**src/rtl/vga_timing_pkg.sv**
```systemverilog
// rtl/vga_timing_pkg.sv - 640x480@60 timing constants and counter sizing helper
// Contents: default porch/sync/active lengths for both axes, their totals,
//           cnt_width() returning the bits needed to hold 0..total-1.
package vga_timing_pkg;

    localparam int DEF_H_ACTIVE = 640;
    localparam int DEF_H_FRONT  = 16;
    localparam int DEF_H_SYNC   = 96;
    localparam int DEF_H_BACK   = 48;
    localparam int DEF_V_ACTIVE = 480;
    localparam int DEF_V_FRONT  = 10;
    localparam int DEF_V_SYNC   = 2;
    localparam int DEF_V_BACK   = 33;

    localparam int DEF_H_TOTAL = DEF_H_ACTIVE + DEF_H_FRONT + DEF_H_SYNC + DEF_H_BACK;
    localparam int DEF_V_TOTAL = DEF_V_ACTIVE + DEF_V_FRONT + DEF_V_SYNC + DEF_V_BACK;

    // Bits needed for a counter running 0..total-1 (at least one bit).
    function automatic int cnt_width(input int total);
        return (total <= 2) ? 1 : $clog2(total);
    endfunction

    localparam int DEF_CNT_W =
        cnt_width((DEF_H_TOTAL > DEF_V_TOTAL) ? DEF_H_TOTAL : DEF_V_TOTAL);
    localparam int DEF_FRAME_W = 8;

endpackage

```
**src/rtl/vga_timing_gen_if.sv**
```systemverilog
// rtl/vga_timing_gen_if.sv - registered raster outputs bundle
// Signals: hsync, vsync, de, x, y, line_start, frame_start, frame_count.
// master drives them (timing generator), slave consumes them (pixel source / DAC).
interface vga_timing_gen_if
    import vga_timing_pkg::*;
#(
    parameter int CNT_W   = DEF_CNT_W,
    parameter int FRAME_W = DEF_FRAME_W
);
    logic               hsync;
    logic               vsync;
    logic               de;
    logic [CNT_W-1:0]   x;
    logic [CNT_W-1:0]   y;
    logic               line_start;
    logic               frame_start;
    logic [FRAME_W-1:0] frame_count;

    modport master (
        output hsync, vsync, de, x, y, line_start, frame_start, frame_count
    );

    modport slave (
        input  hsync, vsync, de, x, y, line_start, frame_start, frame_count
    );
endinterface

```
**src/rtl/vga_timing_axis.sv**
```systemverilog
// rtl/vga_timing_axis.sv - one raster axis: wrapping counter plus active/sync decode
// Ports: clk_i, rst_i (sync, active-high), adv_i (advance one step),
//        cnt_o (current position), wrap_o (advancing from the last position),
//        active_o (position inside the visible area), sync_o (position inside sync window).
module vga_timing_axis
    import vga_timing_pkg::*;
#(
    parameter int ACTIVE = DEF_H_ACTIVE,
    parameter int FRONT  = DEF_H_FRONT,
    parameter int SYNC   = DEF_H_SYNC,
    parameter int BACK   = DEF_H_BACK,
    parameter int CNT_W  = DEF_CNT_W
) (
    input  logic             clk_i,
    input  logic             rst_i,
    input  logic             adv_i,
    output logic [CNT_W-1:0] cnt_o,
    output logic             wrap_o,
    output logic             active_o,
    output logic             sync_o
);
    localparam int TOTAL      = ACTIVE + FRONT + SYNC + BACK;
    localparam int SYNC_START = ACTIVE + FRONT;
    localparam int SYNC_END   = SYNC_START + SYNC;

    localparam logic [CNT_W-1:0] LAST = CNT_W'(TOTAL - 1);

    logic [CNT_W-1:0] cnt_q, cnt_d;
    logic             at_last;
    // One extra bit so window edges equal to TOTAL (zero back porch) still compare correctly.
    logic [CNT_W:0]   cnt_ext;

    assign at_last = (cnt_q == LAST);
    assign wrap_o  = adv_i && at_last;
    assign cnt_ext = {1'b0, cnt_q};

    always_comb begin
        cnt_d = cnt_q;
        if (adv_i) begin
            cnt_d = at_last ? '0 : cnt_q + 1'b1;
        end
    end

    always_ff @(posedge clk_i) begin
        if (rst_i) begin
            cnt_q <= '0;
        end else begin
            cnt_q <= cnt_d;
        end
    end

    assign cnt_o    = cnt_q;
    assign active_o = (cnt_ext < (CNT_W+1)'(ACTIVE));
    assign sync_o   = (cnt_ext >= (CNT_W+1)'(SYNC_START)) &&
                      (cnt_ext <  (CNT_W+1)'(SYNC_END));

endmodule

```
**src/rtl/vga_timing_gen.sv**
```systemverilog
// rtl/vga_timing_gen.sv - parametrised raster timing generator
// Ports: clk_25m (pixel clock), rst (sync, active-high), pix_en (pixel advance enable),
//        vid (master modport: hsync, vsync, de, x, y, line_start, frame_start, frame_count).
// All outputs are registered one clock after the counter value they describe and
// hold while pix_en is low.
module vga_timing_gen
    import vga_timing_pkg::*;
#(
    parameter int H_ACTIVE  = DEF_H_ACTIVE,
    parameter int H_FRONT   = DEF_H_FRONT,
    parameter int H_SYNC    = DEF_H_SYNC,
    parameter int H_BACK    = DEF_H_BACK,
    parameter int V_ACTIVE  = DEF_V_ACTIVE,
    parameter int V_FRONT   = DEF_V_FRONT,
    parameter int V_SYNC    = DEF_V_SYNC,
    parameter int V_BACK    = DEF_V_BACK,
    parameter int HSYNC_NEG = 1,
    parameter int VSYNC_NEG = 1,
    parameter int CNT_W     = DEF_CNT_W,
    parameter int FRAME_W   = DEF_FRAME_W
) (
    input  logic              clk_25m,
    input  logic              rst,
    input  logic              pix_en,
    vga_timing_gen_if.master  vid
);
    localparam logic HS_POL = (HSYNC_NEG != 0);
    localparam logic VS_POL = (VSYNC_NEG != 0);

    logic [CNT_W-1:0] h_cnt, v_cnt;
    logic             h_wrap, v_wrap;
    logic             h_act, v_act;
    logic             h_sync, v_sync;

    vga_timing_axis #(
        .ACTIVE (H_ACTIVE), .FRONT (H_FRONT), .SYNC (H_SYNC), .BACK (H_BACK), .CNT_W (CNT_W)
    ) u_h_axis (
        .clk_i (clk_25m), .rst_i (rst), .adv_i (pix_en),
        .cnt_o (h_cnt), .wrap_o (h_wrap), .active_o (h_act), .sync_o (h_sync)
    );

    // The vertical axis steps once per completed line.
    vga_timing_axis #(
        .ACTIVE (V_ACTIVE), .FRONT (V_FRONT), .SYNC (V_SYNC), .BACK (V_BACK), .CNT_W (CNT_W)
    ) u_v_axis (
        .clk_i (clk_25m), .rst_i (rst), .adv_i (h_wrap),
        .cnt_o (v_cnt), .wrap_o (v_wrap), .active_o (v_act), .sync_o (v_sync)
    );

    logic [CNT_W-1:0]   x_q, x_d, y_q, y_d;
    logic               de_q, de_d;
    logic               hsync_q, hsync_d, vsync_q, vsync_d;
    logic               line_start_q, line_start_d, frame_start_q, frame_start_d;
    logic [FRAME_W-1:0] frame_count_q, frame_count_d;
    // Set once the counters wrapped past the last pixel of a frame; the count is
    // bumped when (0,0) is actually presented so it lines up with frame_start.
    logic               wrap_pend_q, wrap_pend_d;

    always_comb begin
        x_d           = x_q;
        y_d           = y_q;
        de_d          = de_q;
        hsync_d       = hsync_q;
        vsync_d       = vsync_q;
        line_start_d  = line_start_q;
        frame_start_d = frame_start_q;
        frame_count_d = frame_count_q;
        wrap_pend_d   = wrap_pend_q;
        if (pix_en) begin
            x_d           = h_cnt;
            y_d           = v_cnt;
            de_d          = h_act && v_act;
            hsync_d       = h_sync ^ HS_POL;
            vsync_d       = v_sync ^ VS_POL;
            line_start_d  = (h_cnt == '0);
            frame_start_d = (h_cnt == '0) && (v_cnt == '0);
            if (wrap_pend_q) begin
                frame_count_d = frame_count_q + 1'b1;
            end
            wrap_pend_d   = v_wrap;
        end
    end

    always_ff @(posedge clk_25m) begin
        if (rst) begin
            x_q           <= '0;
            y_q           <= '0;
            de_q          <= 1'b0;
            hsync_q       <= HS_POL;
            vsync_q       <= VS_POL;
            line_start_q  <= 1'b0;
            frame_start_q <= 1'b0;
            frame_count_q <= '0;
            wrap_pend_q   <= 1'b0;
        end else begin
            x_q           <= x_d;
            y_q           <= y_d;
            de_q          <= de_d;
            hsync_q       <= hsync_d;
            vsync_q       <= vsync_d;
            line_start_q  <= line_start_d;
            frame_start_q <= frame_start_d;
            frame_count_q <= frame_count_d;
            wrap_pend_q   <= wrap_pend_d;
        end
    end

    assign vid.x           = x_q;
    assign vid.y           = y_q;
    assign vid.de          = de_q;
    assign vid.hsync       = hsync_q;
    assign vid.vsync       = vsync_q;
    assign vid.line_start  = line_start_q;
    assign vid.frame_start = frame_start_q;
    assign vid.frame_count = frame_count_q;

endmodule

```
**src/flat_wrapper.sv**
```systemverilog
// flat-port wrapper written by rule: the top's interface ports become plain ports
module vga_timing_gen_flat import vga_timing_pkg::*;
#(
    parameter int H_ACTIVE  = DEF_H_ACTIVE,
    parameter int H_FRONT   = DEF_H_FRONT,
    parameter int H_SYNC    = DEF_H_SYNC,
    parameter int H_BACK    = DEF_H_BACK,
    parameter int V_ACTIVE  = DEF_V_ACTIVE,
    parameter int V_FRONT   = DEF_V_FRONT,
    parameter int V_SYNC    = DEF_V_SYNC,
    parameter int V_BACK    = DEF_V_BACK,
    parameter int HSYNC_NEG = 1,
    parameter int VSYNC_NEG = 1,
    parameter int CNT_W     = DEF_CNT_W,
    parameter int FRAME_W   = DEF_FRAME_W
)
  (clk_25m, rst, pix_en, vid_hsync, vid_vsync, vid_de, vid_x, vid_y, vid_line_start, vid_frame_start, vid_frame_count);
  vga_timing_gen_if #(.CNT_W(CNT_W), .FRAME_W(FRAME_W)) vid_i ();
  input  logic clk_25m;
  input  logic rst;
  input  logic pix_en;
  output wire logic [$bits(vid_i.hsync)-1:0] vid_hsync;
  output wire logic [$bits(vid_i.vsync)-1:0] vid_vsync;
  output wire logic [$bits(vid_i.de)-1:0] vid_de;
  output wire logic [$bits(vid_i.x)-1:0] vid_x;
  output wire logic [$bits(vid_i.y)-1:0] vid_y;
  output wire logic [$bits(vid_i.line_start)-1:0] vid_line_start;
  output wire logic [$bits(vid_i.frame_start)-1:0] vid_frame_start;
  output wire logic [$bits(vid_i.frame_count)-1:0] vid_frame_count;
  assign vid_hsync = vid_i.hsync;
  assign vid_vsync = vid_i.vsync;
  assign vid_de = vid_i.de;
  assign vid_x = vid_i.x;
  assign vid_y = vid_i.y;
  assign vid_line_start = vid_i.line_start;
  assign vid_frame_start = vid_i.frame_start;
  assign vid_frame_count = vid_i.frame_count;
  vga_timing_gen #(.H_ACTIVE(H_ACTIVE), .H_FRONT(H_FRONT), .H_SYNC(H_SYNC), .H_BACK(H_BACK), .V_ACTIVE(V_ACTIVE), .V_FRONT(V_FRONT), .V_SYNC(V_SYNC), .V_BACK(V_BACK), .HSYNC_NEG(HSYNC_NEG), .VSYNC_NEG(VSYNC_NEG), .CNT_W(CNT_W), .FRAME_W(FRAME_W)) u_core (.clk_25m(clk_25m), .rst(rst), .pix_en(pix_en), .vid(vid_i));
endmodule
```
**config.mk**
```make
export PLATFORM = ihp-sg13g2
export DESIGN_NAME = vga_timing_gen_flat
export DESIGN_NICKNAME = d
export VERILOG_FILES = /design/src/rtl/vga_timing_pkg.sv /design/src/rtl/vga_timing_gen_if.sv /design/src/rtl/vga_timing_axis.sv /design/src/rtl/vga_timing_gen.sv /design/src/flat_wrapper.sv
export SDC_FILE = /design/constraint.sdc
export NUM_CORES = 1
export LEC_CHECK = 0
export ABC_CLOCK_PERIOD_IN_PS = 2300
export BUFFER_PORTS_ARGS = -buffer_cell sg13g2_buf_4
export CAP_MARGIN = 40
export CORE_UTILIZATION = 55
export CTS_CLUSTER_SIZE = 7
export DETAILED_ROUTE_END_ITERATION = 8
export PLACE_DENSITY_LB_ADDON = 0.12
export SYNTH_ARGS = -nofsm -noshare
export SYNTH_HDL_FRONTEND = slang
export SYNTH_SLANG_ARGS = --single-unit
```
**constraint.sdc**
```tcl
create_clock -name clk_25m -period 2.3 [get_ports clk_25m]
set_input_delay 0.46 -clock clk_25m [delete_from_list [all_inputs] [get_ports clk_25m]]
set_output_delay 0.46 -clock clk_25m [all_outputs]
set_load 0.05 [all_outputs]
```
==> out/results.ini, run 1 <==
[outcome]
status=finished clean

[routing]
drc_errors=0
via_per_inst=5.185
drt_wl_total_um=7026
detail_route.wl_per_cell_um=19.41
drt_pre_antenna_iters=4
drt-initial-drc-count=63
final_antenna_net_count=0
via_count=1877

[clock_network]
cts_setup_buffers=0
clockBufferDepth=2
htreeDepth=3
cts_tree=done
cts-root-buf=buf_4
postCtsHoldBufs=0
clk_latency_ns=0.23
numCtsBuffers=9
cts_sinks=54
path_clk_slew_ns=0.05
cts_resized=0

[global_route]
grt_overflow=0
grt_pass1_vias=2009
antenna_found_initial=0
track_usage_pct=6.522
grt_max_degree=9
grt_pass1_wl_um=11610

[power]
p_clk_share_pct=19.9
p_sw_w=0.0002326
p_int_w=0.001435
p_seq_share_pct=76.5
ir_drop_v=0.002390
swShare_pct=13.95
power_density_nw_per_um2=298.6
leakage_nw=168.4
pwr-share-comb_pct=3.5

[critical_path]
rrSetupSlack_ns=0.78
cpPeakStageDelay_ns=0.38
critPathSlowestCell=nand4_1
rr_worst_depth=5
path_cells=buf_4 > nand4_1 > nor3_2 > nand4_1 > or3_1 > a21oi_1
crit_type=in2reg
path_max_fanout=7
cp.required_ns=2.40
critPathLaunchType=input port
endpoint_kind=flip-flop
arrival_ns=1.66
cpMostUsedCell=nand4_1

[sta]
hold_viol_final=0
fin_crit_ns=1.553
whs_ns=0.3135
min_period_over_period_pct=67.50
finalMaxSlewViolations=0
fin_worst_skew_ns=0.004645
drv_fanout=0
relSlewSlack_pct=85.87
worst_pin_slew_ns=0.3543
rsz0062_at_grt=no
max_freq_mhz=644.1
setup_viol=0
fin_tns_setup_ns=0

[synthesis]
synth_top_area_cell=dfrbpq_1
synth_compound_area_share_pct=6.769
synth_area_um2=4583
synth-xor-area-share_pct=7.918
synth_top_cell_area_share_pct=57.72
synth_cell_type_count=24
syn_avg_cell_area_um2=17.49
synth_mux_area_share_pct=0
synth.area.top_cells=dfrbpq_1 (58%), nand2_1 (8.6%), a21oi_1 (5.1%)
ys_seq_area_share_pct=57.72
yosys.area_share.simple_pct=23.56
synth_comb_area_leader=simple AND/OR/NAND/NOR gates
netlist_instances=262
synth-seq-cells=54
yosysWarnings=1

[floorplan]
die_w_um=126.3
die_h_um=126.3
dieArea_um2=15950
nWellTaps=0
core_um2=7887
rows=23
ios=36
start_util_pct=58.11

[min_path]
min_path_type=reg2reg
min_path_cells=2

[cells_and_area]
seq_area_um2=2645
multi_input_area_um2=1753
num-fill-cells=394
antenna_cells=0
final_nets=365
area_growth_pct=21.85
drive_gt1_share_pct=12.98

[placement]
port_buffers=35
dp_hpwl_um=5465
gp_congestion=0.4550

[run]
drv_cap=0

==> power groups by stage <==
| stage | sequential, W | clock [W] | combinational, W |
|---|---|---|---|
| global placement | 0.00129 | 0 | 0.0000573 |
| finish | 0.00128 | 0.000333 | 0.0000585 |
| floorplan | 0.00130 | 0 | 0.0000310 |
| CTS | 0.00128 | 0.000348 | 0.0000582 |
| global route | 0.00127 | 0.000378 | 0.0000661 |
| detailed placement | 0.00129 | 0 | 0.0000581 |
==> cells in the mapped netlist (all sizes together) <==
| cell type | number |
|---|---|
| and3 | 1 |
| xnor2 | 13 |
| a22oi | 1 |
| nor3 | 8 |
| or3 | 3 |
| nand4 | 8 |
| and2 | 9 |
| xor2 | 12 |
| nand2b | 2 |
| inv | 8 |
| nand2 | 54 |
| or4 | 1 |
| a21oi | 26 |
| nor4 | 6 |
| tiehi | 1 |
| nor2 | 25 |
| o21ai | 7 |
| dfrbpq | 54 |
| nand3 | 10 |
| buf | 13 |
==> final cells by class <==
type                            instances  share of cell area [%]
Sequential cell                        54                   47.37
Tie cell                               54                   7.018
Multi-Input combinational cell        186                   31.38
Inverter                                8                  0.7797
Timing Repair Buffer                   49                   10.92
Clock inverter                          2                  0.1949
Clock buffer                            9                   2.339
==> metal layers <==
layer	up-vias	global-route usage [%]	wire, um
Metal3	12	10.41	3272
Metal1	1053	-	-
Metal5	-	0	0
Metal2	812	16.40	3725
Metal4	0	0	27
==> stage by stage <==
step / instances / total power (W) / util [%] / instance area [um2] / setup WS (ns)
final: 362 / 0.001667 / 70.81 / 5585 / 0.7474
after global routing: 362 / 0.001718 / 70.81 / 5585 / 0.5729
after CTS: 362 / 0.001682 / 70.81 / 5585 / 0.7650
after detailed placement: 351 / 0.001352 / 69.01 / 5443 / 0.5121
after global placement: 351 / 0.001351 / 69.01 / 5443 / 0.5899
after floorplan: 315 / 0.001333 / - / 4968 / 0.9795
==> worst paths after layout <==
check / from / endpoint
worst min-delay path: u_core.vid.x[2] / u_core.vid.x[2]
worst min register to register: u_core.vid.x[2] / u_core.vid.x[2]
worst max-delay path: pix_en / u_core.u_v_axis.cnt_o[7]
worst max register to register: u_core.u_h_axis.cnt_o[2] / u_core.u_v_axis.cnt_o[7]
==> sequential cells by signal, summed over array words and instances, names as in the netlist <==
| name | flops |
|---|---|
| u_core.vid.frame_start | 1 |
| u_core.vid.line_start | 1 |
| u_core.vid.hsync | 1 |
| u_core.u_h_axis.cnt_o | 10 |
| u_core.vid.vsync | 1 |
| u_core.u_v_axis.cnt_o | 10 |
| u_core.vid.frame_count | 8 |
| u_core.vid.x | 10 |
| u_core.vid.y | 10 |
| u_core.wrap_pend_q | 1 |
| u_core.vid.de | 1 |
==> worst max-delay path: cells and delay by family <==
family / cells / cell delay, ns
buffers and inverters: 1 / 0.08
AND/OR/NAND/NOR: 4 / 1.04
AO/OA/AOI/OAI: 1 / 0.08
==> cells by family after synthesis <==
| group | Yosys count |
|---|---|
| other cells | 1 |
| xor+xnor | 25 |
| simple gates | 127 |
| buf+inv | 21 |
| flops | 54 |
| compound gates | 34 |
==> cells in the final DEF, fill, tap and decap left out, types with 8 or more instances in the layout <==
cell / synthesis / routed
nand2_1: 54 / 54
dfrbpq_1: 54 / 54
tiehi: 1 / 54
buf_4: 1 / 44
a21oi_1: 26 / 26
nor2_1: 25 / 25
buf_1: 10 / 14
xnor2_1: 13 / 13
xor2_1: 12 / 12
inv_1: 8 / 10
nand3_1: 10 / 10
and2_1: 9 / 9
nand4_1: 8 / 8
(Power assumes the default switching activity.)
==> run 2: changes to the inputs <==
- ABC_CLOCK_PERIOD_IN_PS: 2300 -> 1300
- CORE_UTILIZATION: 55 -> 51
- clock period: 2.3 -> 1.3 ns (I/O delays scaled with it)
==> out/results.ini, run 2 (synthesis gave the netlist of run 1 again) <==
[placement]
port_buffers=35  ; unchanged
dp_slack_ns=0.02153  ; was 0.5121 ns
dp_hpwl_um=5711  ; was 5465 um
gp_congestion=0.4741  ; was 0.4550

[floorplan]
dieArea_um2=16850  ; was 15950 um2
start_util_pct=53.70  ; was 58.11%
die_h_um=129.8  ; was 126.3 um
ios=36  ; unchanged
core_um2=8535  ; was 7887 um2
die_w_um=129.8  ; was 126.3 um
rows=24  ; was 23
nWellTaps=0  ; unchanged

[power]
ir_drop_v=0.006275  ; was 0.002390 V
p_seq_share_pct=76.4  ; was 76.5%
p_int_w=0.002540  ; was 0.001435 W
p_clk_share_pct=20.0  ; was 19.9%
swShare_pct=14.01  ; was 13.95%
p_total_w=0.002954  ; was 0.001667 W
power_density_nw_per_um2=518.4  ; was 298.6 nW/um2
leakage_nw=198.8  ; was 168.4 nW
p_sw_w=0.0004139  ; was 0.0002326 W
pwr-share-comb_pct=3.6  ; was 3.5%

[sta]
drv_fanout=0  ; unchanged
setup_viol=0  ; unchanged
fin_crit_ns=1.180
fin_tns_setup_ns=0  ; unchanged
min_period_over_period_pct=90.76
finalMaxSlewViolations=0  ; unchanged
worst_pin_slew_ns=0.2188  ; was 0.3543 ns
rsz0062_at_grt=no  ; unchanged
max_freq_mhz=847.6
setup_ws_ns=0.1202  ; was 0.7474 ns
fin_worst_skew_ns=0.003444  ; was 0.004645 ns
relSlewSlack_pct=91.27  ; was 85.87%
hold_viol_final=0  ; unchanged

[routing]
drt_pre_antenna_iters=4  ; unchanged
routed-wl-metal4_um=71  ; was 27 um
wl_metal2_um=3718  ; was 3725 um
final_antenna_net_count=0  ; unchanged
drt_wl_total_um=7121  ; was 7026 um
detail_route.wl_per_cell_um=18.89  ; was 19.41 um
drt-initial-drc-count=89  ; was 63
via_per_inst=5.093  ; was 5.185
wl_metal3_um=3331  ; was 3272 um
via_count=1920  ; was 1877
dr.max_layer_used=Metal4  ; unchanged
drc_errors=0  ; unchanged

[min_path]
min_path_cells=2  ; unchanged
min_from=rst  ; was u_core.vid.x[2]
min_path_type=in2reg  ; was reg2reg
whs_endpoint=u_core.u_h_axis.cnt_o[7]  ; was u_core.vid.x[2]

[outcome]
status=finished clean  ; unchanged

[critical_path]
path_max_fanout=7  ; unchanged
cp.required_ns=1.42  ; was 2.40 ns
timing.rr.end=u_core.u_v_axis.cnt_o[0]  ; was u_core.u_v_axis.cnt_o[7]
crit_type=reg2reg  ; was in2reg
rrSetupSlack_ns=0.12  ; was 0.78 ns
r2r_start=u_core.u_h_axis.cnt_o[8]  ; was u_core.u_h_axis.cnt_o[2]
rr_worst_depth=6  ; was 5
cp-startpoint=u_core.u_h_axis.cnt_o[8]  ; was pix_en
arrival_ns=1.30  ; was 1.66 ns
critPathLaunchType=flip-flop  ; was input port
endpoint_kind=flip-flop  ; unchanged

[cells_and_area]
drive_gt1_share_pct=13.26  ; was 12.98%
mostFrequentLayoutCells=nand2_1 (54), dfrbpq_1 (54), tiehi (54), buf_4 (44)  ; was nand2_1 (54), dfrbpq_1 (54), tiehi (54), buf_4 (44), a21oi_1 (26)
area_growth_pct=24.35  ; was 21.85%
antenna_cells=0  ; unchanged
final_nets=380  ; was 365

[clock_network]
numCtsBuffers=9  ; unchanged
clk_latency_ns=0.23  ; about the same
cts_tree=done  ; unchanged
postCtsHoldBufs=0  ; unchanged
cts-root-buf=buf_4  ; unchanged
cts_sinks=54  ; unchanged
clockBufferDepth=2  ; unchanged
path_clk_slew_ns=0.05  ; about the same
htreeDepth=3  ; unchanged

[global_route]
grt_overflow=0  ; unchanged
grt_pass1_wl_um=11710  ; was 11610 um
grt_pass1_vias=1928  ; was 2009
grt_max_degree=9  ; unchanged
antenna_found_initial=0  ; unchanged
track_usage_pct=6.062  ; was 6.522%

[run]
drv_cap=0  ; unchanged

## run 2: changes by cell type in the layout (fill, tap and decap cells not counted), sizes merged
cell	delta
buf	+15
## run 2: area by class of cell
class | count | area (um2)
clock buffers | 9 | 130.6
clock inverters | 2 | 10.89
fillers | 456 | 2836
inverters | 8 | 43.55
multi-input cells | 186 | 1753
flip-flops and latches | 54 | 2645
tie cells | 54 | 391.9
repair buffers | 64 | 723.9
## run 2: power groups by stage
| stage | Sequential [W] | Clock, W | Combinational, W |
|---|---|---|---|
| after floorplan | 0.00230 | 0 | 0.0000549 |
| after global placement | 0.00229 | 0 | 0.000107 |
| after detailed placement | 0.00229 | 0 | 0.000106 |
| after CTS | 0.00226 | 0.000607 | 0.000107 |
| after global routing | 0.00225 | 0.000672 | 0.000121 |
| final | 0.00226 | 0.000590 | 0.000107 |
## run 2: what timing repair did
action,CTS,global route
setup buffers,0,0
resized for setup,0,1
setup endpoints to repair,0,7
hold endpoints to repair,0,0
## run 2: worst max-delay path by stage
stage	end	slack [ns]	cells past startpoint
4_1_cts	u_core.u_v_axis.cnt_o[1]	0.09	7
3_5_place_dp	u_core.u_v_axis.cnt_o[1]	0.02	8
3_3_place_gp	u_core.u_v_axis.cnt_o[9]	0.04	7
2_1_floorplan	u_core.vid.frame_count[7]	0.16	5
5_1_grt	u_core.u_v_axis.cnt_o[1]	0.004	7
6_report	u_core.u_v_axis.cnt_o[0]	0.12	6
## run 2: metrics by stage
step | util [%] | area (um2) | instances | hold slack (ns)
2_1_floorplan | - | 4968 | 315 | 0.2899
3_3_place_gp | 65.09 | 5556 | 366 | 0.2958
3_5_place_dp | 65.09 | 5556 | 366 | 0.3007
4_1_cts | 66.75 | 5697 | 377 | 0.1676
5_1_grt | 66.77 | 5699 | 377 | 0.1643
6_report | 66.77 | 5699 | 377 | 0.1735
## run 2: critical path, stage by stage (launching register included)
cell,delay (ns)
dfrbpq_1,0.26
nand2_1,0.09
nor4_2,0.13
buf_1,0.18
and2_1,0.17
xor2_1,0.13
and2_1,0.10
## run 2: per-layer routing
metal | GRT usage (%) | vias up
Metal3 | 10.07 | 19
Metal4 | 0 | 0
Metal5 | 0 | -
Metal2 | 14.73 | 819
Metal1 | - | 1082
==> run 3: changes to the inputs <==
- ABC_AREA: not set -> 1
- ABC_CLOCK_PERIOD_IN_PS: 1300 -> 1500
- CORE_UTILIZATION: 51 -> 55
- clock period: 1.3 -> 1.5 ns (I/O delays scaled with it)
==> out/results.ini, run 3 <==
[outcome]
status=finished clean  ; unchanged

[cells_and_area]
mostFrequentLayoutCells=dfrbpq_1 (54), tiehi (54), buf_4 (44), nor2_1 (37)  ; was nand2_1 (54), dfrbpq_1 (54), tiehi (54), buf_4 (44)
seq_area_um2=2645  ; unchanged
area_growth_pct=23.21  ; was 24.35%
multi_input_area_um2=1720  ; was 1753 um2
antenna_cells=0  ; unchanged
final_util_pct=71.67  ; was 66.77%
drive_gt1_share_pct=16.28  ; was 13.26%
num-fill-cells=402  ; was 456
design_area_um2=5683  ; was 5699 um2
final_nets=396  ; was 380

[floorplan]
core_um2=7929  ; was 8535 um2
die_h_um=126.6  ; was 129.8 um
die_w_um=126.6  ; was 129.8 um
rows=23  ; was 24
start_util_pct=58.17  ; was 53.70%
ios=36  ; unchanged
nWellTaps=0  ; unchanged
dieArea_um2=16020  ; was 16850 um2

[sta]
relSlewSlack_pct=89.73  ; was 91.27%
finalMaxSlewViolations=0  ; unchanged
worst_pin_slew_ns=0.2576  ; was 0.2188 ns
max_freq_mhz=858.8  ; was 847.6 MHz
setup_viol=0  ; unchanged
hold_viol_final=0  ; unchanged
rsz0062_at_grt=no  ; unchanged
drv_fanout=0  ; unchanged
fin_worst_skew_ns=0.006537  ; was 0.003444 ns
min_period_over_period_pct=77.63  ; was 90.76%
whs_ns=0.2219  ; was 0.1735 ns
fin_tns_setup_ns=0  ; unchanged
fin_crit_ns=1.164  ; was 1.180 ns

[routing]
drc_errors=0  ; unchanged
wl_metal2_um=3942  ; was 3718 um
final_antenna_net_count=0  ; unchanged
drt_wl_total_um=7588  ; was 7121 um
drt-initial-drc-count=141  ; was 89
wl_metal3_um=3478  ; was 3331 um
detail_route.wl_per_cell_um=19.31  ; was 18.89 um
via_count=2089  ; was 1920
routed-wl-metal4_um=167  ; was 71 um
drt_pre_antenna_iters=4  ; unchanged
via_per_inst=5.316  ; was 5.093

[synthesis]
ys_seq_area_share_pct=57.36  ; was 57.72%
synth.area.top_cells=dfrbpq_1 (57%), a21oi_1 (6.9%), nor2_1 (5.8%)  ; was dfrbpq_1 (58%), nand2_1 (8.6%), a21oi_1 (5.1%)
yosysWarnings=1  ; unchanged
netlist_instances=289  ; was 262
synth_cell_type_count=21  ; was 24
synth_area_um2=4612  ; was 4583 um2
synth-seq-cells=54  ; unchanged
yosys-top-cells-count=dfrbpq_1 (54), nor2_1 (37), a21oi_1 (35), nand2_1 (35), inv_1 (28)  ; was dfrbpq_1 (54), nand2_1 (54), a21oi_1 (26), nor2_1 (25), xnor2_1 (13)
synth_top_area_cell=dfrbpq_1  ; unchanged
synth_top_cell_area_share_pct=57.36  ; was 57.72%
synth.most_common_cell=dfrbpq_1
syn_avg_cell_area_um2=15.96  ; was 17.49 um2
synth_flop_cell=dfrbpq_1  ; unchanged

[placement]
dp_hpwl_um=5964  ; was 5711 um
port_buffers=35  ; unchanged
gp_congestion=0.4656  ; was 0.4741
place_area_um2=5541  ; was 5556 um2

[clock_network]
clk_latency_ns=0.23  ; about the same
path_clk_slew_ns=0.05  ; about the same
clockBufferDepth=2  ; unchanged
postCtsHoldBufs=0  ; unchanged
cts_tree=done  ; unchanged
cts_resized=0  ; unchanged
cts-root-buf=buf_4  ; unchanged
cts_sinks=54  ; unchanged
cts_setup_buffers=0  ; unchanged
htreeDepth=3  ; unchanged
numCtsBuffers=9  ; unchanged

[power]
leakage_nw=163.6  ; was 198.8 nW
ir_drop_v=0.004151  ; was 0.006275 V
power_density_nw_per_um2=471.7  ; was 518.4 nW/um2

[global_route]
grt_pass1_vias=2144  ; was 1928
antenna_found_initial=0  ; unchanged
grt_overflow=0  ; unchanged
grt_max_degree=9  ; unchanged
track_usage_pct=6.870  ; was 6.062%
grt_pass1_wl_um=12430  ; was 11710 um

[min_path]
min_path_type=in2reg  ; unchanged

[run]
drv_cap=0  ; unchanged

[critical_path]
critPathLaunchType=flip-flop  ; unchanged
crit_type=reg2reg  ; unchanged
path_max_fanout=8  ; was 7
arrival_ns=1.29  ; was 1.30 ns
endpoint_kind=flip-flop  ; unchanged
cp.required_ns=1.62  ; was 1.42 ns

-- run 3: where the power goes --
group	internal (W)	total, W	switching [W]
Clock	0.000225	0.000521	0.000296
Sequential	0.00197	0.00199	0.0000147
Combinational	0.0000525	0.000170	0.000118
-- run 3: layout make-up --
type,count,share of cell area (%)
Clock inverter,2,0.1916
Timing Repair Buffer,50,10.86
Tie cell,54,6.897
Inverter,30,2.937
Multi-Input combinational cell,194,30.27
Sequential cell,54,46.55
Clock buffer,9,2.299
-- run 3: kinds of logic after synthesis --
group	count (synthesis)	share of synthesized area [%]
and+or+nand+nor	135	25.33
AOI/OAI and AO/OA	56	11.01
DFF	54	57.36
buffers and inverters	40	5.193
xor gates and xnor gates	3	0.9441
other	1	0.1574
-- run 3: per-stage QoR --
stage          worst slack (ns)  std cells  total power (W)
6_report                 0.3356        393         0.002680
5_1_grt                  0.1942        393         0.002761
4_1_cts                  0.3294        393         0.002696
3_5_place_dp             0.1047        382         0.002186
3_3_place_gp             0.1787        382         0.002183
2_1_floorplan            0.4099        342         0.002123
-- run 3: layer usage --
layer / vias up / track usage [%] / part of all wire, %
Metal2: 909 / 17.07 / 52
Metal4: 0 / 0 / 2.2
Metal5: - / 0 / 0
Metal1: 1146 / - / -
Metal3: 34 / 11.11 / 46
-- run 3: final timing paths --
check | cells past startpoint | from | to | slack [ns]
worst max-delay path | 9 | u_core.u_h_axis.cnt_o[1] | u_core.u_v_axis.cnt_o[7] | 0.34
worst min-delay path | 2 | rst | u_core.vid.de | 0.22
worst max register to register | 9 | u_core.u_h_axis.cnt_o[1] | u_core.u_v_axis.cnt_o[7] | 0.34
worst min register to register | 2 | u_core.u_v_axis.cnt_o[8] | u_core.u_v_axis.cnt_o[8] | 0.29
-- run 3: worst max-delay path: stages, from the launching register on --
cell and delay (ns):
dfrbpq_1 0.24, nand2_2 0.09, nor2_2 0.08, nand2_2 0.08, nor2_1 0.12, nand2_2 0.19, nor2_2 0.11, nand2b_1 0.08
nand2_1 0.04, nor2_1 0.03
